File: src/rtl/prime_job_scheduler.sv
// ============================================================================
// Module      : prime_job_scheduler
// Description : Round-robin scheduler sharing one prime-counting engine
//               between two requesters. Optional watchdog: PRIME_SCHED_TIMEOUT_EN.
// Revision    : 1.0 - initial release
// ============================================================================
`default_nettype none

module prime_job_scheduler #(
  parameter int W           = 11,
  parameter int CNT_W       = 16,
  parameter int TIMEOUT_CYC = 4096
) (
  input  logic             clk,
  input  logic             rst,
  input  logic [1:0]       req_valid,
  input  logic [2*W-1:0]   req_num_max,
  output logic [1:0]       req_ready,
  output logic             eng_start,
  output logic [W-1:0]     eng_num_max,
  input  logic             eng_done,
  input  logic [W-1:0]     eng_count,
  output logic [1:0]       rsp_valid,
  output logic [W-1:0]     rsp_count,
  output logic             rsp_err,
  output logic             busy,
  output logic             grant_id,
  output logic [CNT_W-1:0] jobs_done
);

  typedef enum logic [1:0] {
    S_IDLE   = 2'd0,
    S_LAUNCH = 2'd1,
    S_WAIT   = 2'd2,
    S_REPORT = 2'd3
  } state_t;

  state_t           r_state;
  state_t           w_next;
  logic [W-1:0]     r_job;
  logic [W-1:0]     r_count;
  logic             r_grant;
  logic             r_last;
  logic [CNT_W-1:0] r_jobs;

  logic             w_pick;
  logic             w_accept;
  logic [W-1:0]     w_num_sel;
  logic             w_bypass;
  logic             w_tmo_hit;

  // Contention goes to whoever was not granted last; r_last resets to 1 so requester 0 wins first.
  assign w_pick    = req_valid[1] & (~req_valid[0] | ~r_last);
  assign w_accept  = (r_state == S_IDLE) & (|req_valid);
  assign w_num_sel = req_num_max[W*w_pick +: W];
  assign w_bypass  = (w_num_sel < W'(2));

`ifdef PRIME_SCHED_TIMEOUT_EN
  localparam int c_TMO_W = $clog2(TIMEOUT_CYC + 1);

  logic [c_TMO_W-1:0] r_tmo_cnt;
  logic               r_err;

  assign w_tmo_hit = (r_state == S_WAIT) & ~eng_done &
                     (r_tmo_cnt == c_TMO_W'(TIMEOUT_CYC - 1));

  always_ff @(posedge clk) begin
    if (!rst) begin
      r_tmo_cnt <= '0;
      r_err     <= 1'b0;
    end else begin
      if (r_state == S_LAUNCH) begin
        r_tmo_cnt <= '0;
      end else if (r_state == S_WAIT) begin
        r_tmo_cnt <= r_tmo_cnt + 1'b1;
      end
      if (w_accept) begin
        r_err <= 1'b0;
      end else if (w_tmo_hit) begin
        r_err <= 1'b1;
      end
    end
  end

  assign rsp_err = (r_state == S_REPORT) & r_err;
`else
  logic w_unused_tmo;

  assign w_unused_tmo = (TIMEOUT_CYC == 0);
  assign w_tmo_hit    = 1'b0;
  assign rsp_err      = 1'b0;
`endif

  always_ff @(posedge clk) begin
    if (!rst) begin
      r_state <= S_IDLE;
      r_job   <= '0;
      r_count <= '0;
      r_grant <= 1'b0;
      r_last  <= 1'b1;
      r_jobs  <= '0;
    end else begin
      r_state <= w_next;
      if (w_accept) begin
        r_job   <= w_num_sel;
        r_grant <= w_pick;
        r_last  <= w_pick;
        r_count <= '0;
      end
      if (r_state == S_WAIT) begin
        if (eng_done) begin
          r_count <= eng_count;
        end else if (w_tmo_hit) begin
          r_count <= '1;
        end
      end
      if ((r_state == S_REPORT) && (r_jobs != {CNT_W{1'b1}})) begin
        r_jobs <= r_jobs + 1'b1;
      end
    end
  end

  always_comb begin
    w_next    = r_state;
    req_ready = 2'b00;
    eng_start = 1'b0;
    rsp_valid = 2'b00;
    case (r_state)
      S_IDLE: begin
        if (w_accept) begin
          req_ready[w_pick] = 1'b1;
          w_next            = w_bypass ? S_REPORT : S_LAUNCH;
        end
      end
      S_LAUNCH: begin
        eng_start = 1'b1;
        w_next    = S_WAIT;
      end
      S_WAIT: begin
        if (eng_done || w_tmo_hit) begin
          w_next = S_REPORT;
        end
      end
      S_REPORT: begin
        rsp_valid[r_grant] = 1'b1;
        w_next             = S_IDLE;
      end
      default: w_next = S_IDLE;
    endcase
  end

  assign eng_num_max = r_job;
  assign rsp_count   = (r_state == S_REPORT) ? r_count : '0;
  assign busy        = (r_state != S_IDLE);
  assign grant_id    = r_grant;
  assign jobs_done   = r_jobs;

endmodule

`default_nettype wire

File: config.mk
export PLATFORM = ihp-sg13g2
export DESIGN_NAME = prime_job_scheduler
export DESIGN_NICKNAME = d
export VERILOG_FILES = /design/src/rtl/prime_job_scheduler.sv
export SDC_FILE = /design/constraint.sdc
export NUM_CORES = 1
export LEC_CHECK = 0
export BUFFER_PORTS_ARGS = -buffer_cell sg13g2_buf_2
export CAP_MARGIN = 20
export CORE_ASPECT_RATIO = 0.75
export CORE_MARGIN = 20
export CORE_UTILIZATION = 35
export CTS_BUF_LIST = sg13g2_buf_4 sg13g2_buf_8 sg13g2_buf_16
export DETAILED_ROUTE_END_ITERATION = 8
export PLACE_DENSITY = 0.64
export SLEW_MARGIN = 10
export SYNTH_ARGS = -nofsm -noshare
export SYNTH_HDL_FRONTEND = slang
export SYNTH_SLANG_ARGS = --single-unit
File: constraint.sdc
create_clock -name clk -period 2.04 [get_ports clk]
set_clock_uncertainty 0.1 [all_clocks]
set_input_delay 0.612 -clock clk [delete_from_list [all_inputs] [get_ports clk]]
set_output_delay 0.612 -clock clk [all_outputs]
set_load 0.02 [all_outputs]
==> results of run 1 <==
==> state kept, by name, indices dropped and copies added (netlist names) <==
signal,flops
jobs_done,16
r_last,1
grant_id,1
r_state,2
r_count,11
eng_num_max,11
==> where the power goes <==
group / internal, mW / switching, mW / total, mW
logic: 0.0890 / 0.140 / 0.229
clock network: 0.171 / 0.190 / 0.361
registers: 1.17 / 0.0177 / 1.19
==> Yosys cell counts <==
cell type | n | area (µm²)
dfrbpq_1 | 42 | 2060
nor2_1 | 37 | 269
a21oi_1 | 26 | 236
nor3_1 | 25 | 227
and2_1 | 21 | 191
inv_1 | 19 | 103
buf_1 | 15 | 109
a22oi_1 | 13 | 141
and3_1 | 12 | 152
nand2_1 | 10 | 72.6
nand3_1 | 9 | 81.6
o21ai_1 | 8 | 72.6
mux2_1 | 5 | 90.7
nand4_1 | 5 | 54.4
nor2b_1 | 4 | 36.3
nor4_1 | 4 | 43.5
nor3_2 | 2 | 32.7
or3_1 | 2 | 25.4
buf_2 | 1 | 9.07
buf_4 | 1 | 14.5
nand2b_1 | 1 | 9.07
nor2_2 | 1 | 10.9
nor4_2 | 1 | 21.8
or2_1 | 1 | 9.07
or4_1 | 1 | 14.5
tiehi | 1 | 7.26
tielo | 1 | 7.26
==> per-stage QoR <==
step | area [µm²] | utilization, % | std cells | setup WS (ns) | hold WS [ns]
global placement | 5150 | 45.6 | 393 | 0.276 | 0.191
finish | 5310 | 47.1 | 408 | 0.259 | 0.209
floorplan | 4400 | - | 309 | 0.186 | 0.180
CTS | 5310 | 47.1 | 408 | 0.222 | 0.212
detailed placement | 5150 | 45.6 | 393 | 0.255 | 0.198
global route | 5310 | 47.1 | 408 | 0.135 | 0.228
==> cell type report <==
| class | instances | area, µm² |
|---|---|---|
| Sequential cell | 42 | 2060 |
| Inverter | 19 | 103 |
| Tie cell | 43 | 312 |
| Multi-Input combinational cell | 188 | 1790 |
| Clock inverter | 6 | 32.7 |
| Timing Repair Buffer | 101 | 882 |
| Fill cell | 727 | 5970 |
| Clock buffer | 9 | 131 |
==> final timing paths <==
| path | endpoint | slack, ns | depth (start not counted) |
|---|---|---|---|
| setup reg to reg | jobs_done[14]$_SDFFE_PN0P_ | 0.70 | 5 |
| hold reg to reg | jobs_done[5]$_SDFFE_PN0P_ | 0.21 | 2 |
| setup / recovery | req_ready[0] | 0.26 | 5 |
| hold / removal | jobs_done[5]$_SDFFE_PN0P_ | 0.21 | 2 |
==> critical path, cell delays in order <==
cell	delay [ns]
buf_2	0.07
or2_1	0.11
nand2_1	0.08
nor2_1	0.08
buf_2	0.12
==> cell families (layout without fill, tap and decap cells) <==
| group | count (synthesis) | count (layout) |
|---|---|---|
| other | 2 | 43 |
| multiplexers | 5 | 5 |
| AO/OA/AOI/OAI | 47 | 47 |
| flip-flops | 42 | 42 |
| AND/OR/NAND/NOR | 136 | 136 |
| buffers and inverters | 36 | 135 |
==> routing by layer <==
| layer | track usage (%) | share of wire [%] |
|---|---|---|
| Metal2 | 14.1 | 52 |
| Metal3 | 10.2 | 47 |
| Metal4 | 0 | 0.55 |
| Metal5 | 0 | 0.076 |
==> results.cfg, run 1 <==
[status]
status = finished clean

[timing]
finalMaxSlewViolations = 0
fin_crit_sh_pct = 87.3
setup_violations = 0
relSlewSlack_pct = 88.6
drv_fanout = 0
hold_viol = 0
finalSetupTns_ns = 0
timing.fmax_mhz = 561
rsz0062_at_grt = false
worst-slew-pin-transition_ns = 0.287
period_minus_slack_ns = 1.78

[detailed_routing]
drt_iter0_markers = 73
via_count = 2126
wl_metal4_um = 50
wl_per_cell_um = 22.5
postRouteAntennaNets = 0
metal3WireLength_um = 4300
dr.pass1.iters = 4
wl_metal2_um = 4810
drc = 0
totalWireLength_um = 9160
vias_per_cell = 5.21

[place]
gp_congestion = 0.529
place.port_buffers = 82
place_hpwl_um = 7500

[yosys]
syn_inst = 268
synth_compound_area_share_pct = 11.0
synth-xor-area-share_pct = 0
ys_types = 27
synth_comb_area_leader = simple AND/OR/NAND/NOR gates
syn-cell-area_mm2 = 0.00410
seq_area_frac_synth_pct = 50.2
synthSimpleGateAreaFrac_pct = 30.5
synth_mux_area_share_pct = 2.21
postSynthAreaPerCell_um2 = 15.3
synth_warnings = 1
ys_seq_elements = 42

[global_routing]
groute.usage.overall_pct = 5.96
antenna_found_initial = 0
grt_start_max_net_pins = 9
grt_first_pass_wirelength_um = 14600
grt_pass1_vias = 2321
grt-ovfl-total = 0

[critical_path]
startpoint_type = primary input
crit_required_ns = 1.33
crit_start = req_valid[1]
arrival_ns = 1.07
end_kind = output port
rr_startpoint = r_state[0]$_SDFFE_PN0P_
critPathKind = in2out
worstPathMaxFanout = 5

[pwr]
leakage_nw = 384
power_mw = 1.78
power_density_mw_per_mm2 = 334
vdd_drop_max_uv = 3610

[layout]
nets = 442
antenna_cells = 0
layout_commonest_cell = buf_2
syn_to_final_growth_pct = 29.5
drive_above_1_share_pct = 23.3
final_cell_mix = 82 x buf_2, 42 x dfrbpq_1, 42 x tiehi

[floorplanning]
initial_core_util_pct = 36.3
taps = 0
die_width_um = 165
ios = 84
fp.dieH_um = 134
rows = 24
placeableCoreArea_mm2 = 0.0113
die-area_mm2 = 0.0221

[clock_tree]
ctsHtreeMaxLevel = 3
holdBufCountCts = 0
clock_path_buffers = 2
post-cts-setup-buffers = 0
clockRootBuffer = buf_4
clk_pin_slew_ns = 0.04
tritoncts = built
insertion_delay_ns = 0.23
cts.sinks = 42
cts-buffers-inserted = 9
ctsResizeCount = 0

[worst_hold_path]
hold_path_class = reg2reg
min_from = jobs_done[5]$_SDFFE_PN0P_

[job]
drv_cap = 0
No activity file was read; power rests on OpenSTA's default activity.
==> run 2: changes to the inputs <==
ABC_AREA = 1   (was not set)
RECOVER_POWER = 25   (was not set)
==> run 2 against run 1 <==
Clock power increased by 3%; total power is 4.3% higher; setup slack lost 0.16 ns; die area down 1.7%; fmax is 8.2% lower; worst hold slack better by 0.0077 ns; register-to-register slack worse by 0.54 ns; wire length is 2.0% higher; cell count is 1.5% higher; sequential share of layout area down 0.18 points; flip-flop and latch count is the same; critical path depth unchanged; largest cell class unchanged.
==> results.cfg, run 2 <==
[floorplanning]
die-area_mm2 = 0.0217
ios = 84
placeableCoreArea_mm2 = 0.0107
die_width_um = 164
taps = 0
rows = 23
initial_core_util_pct = 37.5
fp.dieH_um = 133

[pwr]
power_mw = 1.85
power_density_mw_per_mm2 = 347
vdd_drop_max_uv = 3570
leakage_nw = 349

[yosys]
synth_top_cells_by_count = 42 x dfrbpq_1, 38 x nor2_1, 29 x nand2_1, 21 x o21ai_1, 18 x a21oi_1
seq_area_frac_synth_pct = 51.4
postSynthAreaPerCell_um2 = 15.3
yosysMostFrequentCell = dfrbpq_1
ys_seq_elements = 42
synth_ff_type = dfrbpq_1
syn_inst = 261
synth_top_cell_by_area = dfrbpq_1
ys_types = 23
synth_warnings = 1
synth_top_area_share_pct = 51.4
syn-cell-area_mm2 = 0.00400
synthTopCellsByArea = dfrbpq_1 51%, nor2_1 6.9%, nand2_1 5.3%

[critical_path]
crit_end = req_ready[1]
r2r_end = jobs_done[6]$_SDFFE_PN0P_
cp_common_cell = nand2_1
crit_start = req_valid[0]
rr_startpoint = jobs_done[0]$_SDFFE_PN0P_
critPathKind = in2out
slowest_stage = nand2_1
startpoint_type = primary input
arrival_ns = 1.23
worstPathMaxFanout = 7
crit_chain = buf_1 > nand2_1 > nand2_1 > nor2_1 > buf_2
ff2ff_path_depth = 14
end_kind = output port
crit_required_ns = 1.33
reg2reg_slack_ns = 0.16
max_stage_delay_ns = 0.18

[timing]
hold_viol = 0
drv_fanout = 0
finalSetupTns_ns = 0
relSlewSlack_pct = 90.9
setup_violations = 0
period_minus_slack_ns = 1.94
finalMaxSlewViolations = 0
worst-slew-pin-transition_ns = 0.228
timing.fmax_mhz = 515
fin_crit_sh_pct = 95.2

[detailed_routing]
totalWireLength_um = 9340
drc = 0
via_count = 2104
vias_per_cell = 5.08
wl_metal4_um = 55
wl_metal2_um = 4830
postRouteAntennaNets = 0
wl_per_cell_um = 22.6
dr.pass1.iters = 4
metal3WireLength_um = 4460
drt_iter0_markers = 72

[layout]
n_fill_cell = 676
antenna_cells = 0
nets = 448
layout_commonest_cell = buf_2
drive_above_1_share_pct = 21.7
largest_reg_flops = 16
final_cell_mix = 68 x buf_2, 42 x dfrbpq_1, 42 x tiehi
syn_to_final_growth_pct = 33.2
layoutNonFillerInstCount = 414

[clock_tree]
cts-buffers-inserted = 9
tritoncts = built
ctsHtreeMaxLevel = 3
ctsResizeCount = 0
insertion_delay_ns = 0.23
clockRootBuffer = buf_4
post-cts-setup-buffers = 0
cts.sinks = 42
clk_pin_slew_ns = 0.05
clock_path_buffers = 2
holdBufCountCts = 0

[status]
status = finished clean

[global_routing]
grt_pass1_vias = 2256
grt-ovfl-total = 0
groute.usage.overall_pct = 5.88
grt_first_pass_wirelength_um = 14200
grt_start_max_net_pins = 9
antenna_found_initial = 0

[worst_hold_path]
hold_path_class = reg2reg
min_from = r_count[2]$_SDFF_PN0_

[place]
place_hpwl_um = 7590
dpl.cell_count = 397
gp_congestion = 0.584
place.port_buffers = 82

[job]
drv_cap = 0
## run 2: worst max-delay path, delay by kind of cell
family                 cells  cell delay [ns]
AND/OR/NAND/NOR            3             0.39
buffers and inverters      2             0.22
## run 2: layout make-up
type / count / area [µm²] / area share (%)
repair buffers: 110 / 985 / 18.5
inverters: 18 / 102 / 1.90
tie cells: 43 / 312 / 5.85
clock buffers: 9 / 131 / 2.45
clock inverters: 6 / 32.7 / 0.612
multi-input cells: 186 / 1710 / 32.1
flip-flops and latches: 42 / 2060 / 38.6
## run 2: worst min path at each step
stage / endpoint / slack [ns] / cells past startpoint
floorplan: r_last$_SDFFE_PN1P_ / 0.19 / 2
CTS: r_count[2]$_SDFF_PN0_ / 0.22 / 2
detailed placement: r_count[2]$_SDFF_PN0_ / 0.20 / 2
finish: r_count[2]$_SDFF_PN0_ / 0.22 / 2
global placement: r_count[7]$_SDFF_PN0_ / 0.20 / 2
global route: r_count[0]$_SDFF_PN0_ / 0.23 / 2
## run 2: metrics by stage
step	setup WS (ns)	utilization, %	instance area (µm²)	hold slack (ns)
after detailed placement	0.0989	48.4	5170	0.204
final	0.0987	49.9	5330	0.217
after CTS	0.103	50.0	5340	0.218
after floorplan	0.108	-	4300	0.186
after global placement	0.172	48.4	5170	0.199
after global routing	-0.00321	49.9	5330	0.233
## run 2: cell families after synthesis
kind of cell           after synthesis  share of synthesized area [%]
AND/OR/NAND/NOR                    121                           25.4
XOR/XNOR                            11                           3.99
buffers and inverters               31                           5.44
multiplexers                         3                           1.36
flip-flops                          42                           51.4
other                                2                          0.363
AO/OA/AOI/OAI                       51                           12.1
## run 2: metal layers
layer	track usage, %	up-vias	part of all wire [%]
Metal5	0	-	0
Metal4	0	0	0.59
Metal3	10.4	18	48
Metal1	-	1157	-
Metal2	13.4	929	52
## run 2: where the power goes
part	switching, mW	internal, mW	total (mW)
sequential	0.0261	1.19	1.21
clock	0.200	0.171	0.372
combinational	0.166	0.102	0.268
total	0.393	1.46	1.85
==> run 3: changes to the inputs <==
RECOVER_POWER = 100   (was 25)
clock period = 2.2 ns   (was 2.04 ns; I/O delays follow)
==> run 3 against run 2 <==
Total power decreased by 8.0%; first-iteration DRC count increased by 38%; setup slack improved by 0.056 ns; sequential share of layout area increased by 1.0 points; via count decreased by 3.6%; count of clock-buffer cells in the layout unchanged; wire length decreased by 2.8%; global-route usage decreased by 0.092 points; cell count decreased by 0.72%; design area decreased by 2.6%; sequential power decreased by 7%.
==> results.cfg, run 3 (same netlist as run 2, synthesis figures left out) <==
[critical_path]
worstPathMaxFanout = 8
critPathKind = in2out
crit_required_ns = 1.44
slowest_stage = nand2_1
end_kind = output port
crit_family = simple AND/OR/NAND/NOR gates
startpoint_type = primary input
crit_chain = buf_1 > nand2_1 > nand2_1 > nor2_1 > buf_1
arrival_ns = 1.29
critPathBufInv = 2
max_stage_delay_ns = 0.17

[place]
gp_congestion = 0.582
place_hpwl_um = 7380
place.port_buffers = 82
dpl.cell_count = 393

[worst_hold_path]
hold_path_class = reg2reg

[detailed_routing]
drt_iter0_markers = 99
vias_per_cell = 4.94
dr.pass1.iters = 4
via_count = 2029
totalWireLength_um = 9080
wl_per_cell_um = 22.1
drc = 0
postRouteAntennaNets = 0

[timing]
finalSetupTns_ns = 0
rsz0062_at_grt = false
relSlewSlack_pct = 90.8
setup_violations = 0
hold_viol = 0
fin_crit_sh_pct = 93.0
period_minus_slack_ns = 2.05
drv_fanout = 0
timing.fmax_mhz = 489
worst-slew-pin-transition_ns = 0.232
finalMaxSlewViolations = 0

[clock_tree]
clk_pin_slew_ns = 0.04
ctsHtreeMaxLevel = 3
clock_path_buffers = 2
tritoncts = built
clockRootBuffer = buf_4
cts-buffers-inserted = 9
cts.sinks = 42
holdBufCountCts = 0
insertion_delay_ns = 0.23

[global_routing]
metal3_usage_pct = 10.6
metal4_usage_pct = 0
grt_use_metal2_pct = 12.7
antenna_found_initial = 0
grt_start_max_net_pins = 9
grt_first_pass_wirelength_um = 13900
top_usage_layer = Metal2
groute.usage.overall_pct = 5.79
grt-ovfl-total = 0
grt_pass1_vias = 2188

[floorplanning]
ios = 84
rows = 23
initial_core_util_pct = 37.5
die-area_mm2 = 0.0217
taps = 0
placeableCoreArea_mm2 = 0.0107
fp.dieH_um = 133
die_width_um = 164

[layout]
final_cell_mix = 70 x buf_1, 42 x dfrbpq_1, 42 x tiehi
layout_commonest_cell = buf_1
antenna_cells = 0
layoutNonFillerInstCount = 411
n_fill_cell = 691
syn_to_final_growth_pct = 29.8
nets = 445
largest_reg_flops = 16
drive_above_1_share_pct = 13.1

[pwr]
power_density_mw_per_mm2 = 328
leakage_nw = 352
vdd_drop_max_uv = 2460
power_mw = 1.70

[job]
drv_cap = 0

[status]
status = finished clean
==> run 3: cell types whose count changed in the layout (fill, tap and decap cells not counted) <==
cell	previous run	this run
buf_1	37	70
buf_8	3	0
buf_4	11	10
buf_2	68	36
==> run 3: per-stage QoR <==
step / cell area [µm²] / util [%] / hold slack, ns / setup slack [ns]
floorplan: 4300 / - / 0.186 / 0.172
global placement: 5090 / 47.7 / 0.201 / 0.0605
detailed placement: 5090 / 47.7 / 0.205 / 0.00700
CTS: 5270 / 49.3 / 0.218 / 0.155
global route: 5200 / 48.7 / 0.230 / 0.0314
finish: 5200 / 48.7 / 0.214 / 0.154
==> run 3: area by class of cell <==
| type | instances | area (µm²) | area share (%) |
|---|---|---|---|
| clock buffer | 9 | 131 | 2.51 |
| clock inverter | 6 | 32.7 | 0.628 |
| inverter | 18 | 102 | 1.95 |
| multi-input combinational | 186 | 1710 | 33.0 |
| sequential | 42 | 2060 | 39.6 |
| tie | 43 | 312 | 6.00 |
| timing repair buffer | 107 | 849 | 16.3 |
==> run 3: where the power goes <==
group / internal [mW] / switching [mW]
registers: 1.10 / 0.0250
logic: 0.0857 / 0.150
clock network: 0.159 / 0.184
total: 1.34 / 0.359
==> run 3: final timing paths <==
kind,startpoint,end,slack (ns),cells past startpoint
hold reg to reg,r_count[1]$_SDFF_PN0_,r_count[1]$_SDFF_PN0_,0.21,2
setup / recovery,req_valid[0],req_ready[1],0.15,5
hold / removal,r_count[1]$_SDFF_PN0_,r_count[1]$_SDFF_PN0_,0.21,2
setup reg to reg,jobs_done[0]$_SDFFE_PN0P_,jobs_done[11]$_SDFFE_PN0P_,0.23,12
==> run 3: what timing repair did <==
item                       CTS  global route
pin swaps                    1             1
setup endpoints to repair    7            11
gates resized for setup      0             0
setup buffers                1             2
hold endpoints to repair     0             0
==> run 3: layer usage <==
| metal | vias up | wire, µm |
|---|---|---|
| Metal4 | 0 | 67 |
| Metal2 | 862 | 4530 |
| Metal3 | 17 | 4490 |
| Metal1 | 1150 | - |
| Metal5 | - | 0 |
==> run 3: worst min-delay path: cells and delay by family (launching register included) <==
| family | cells | cell delay (ns) |
|---|---|---|
| DFF | 1 | 0.18 |
| AOI/OAI and AO/OA | 1 | 0.07 |
| and+or+nand+nor | 1 | 0.04 |
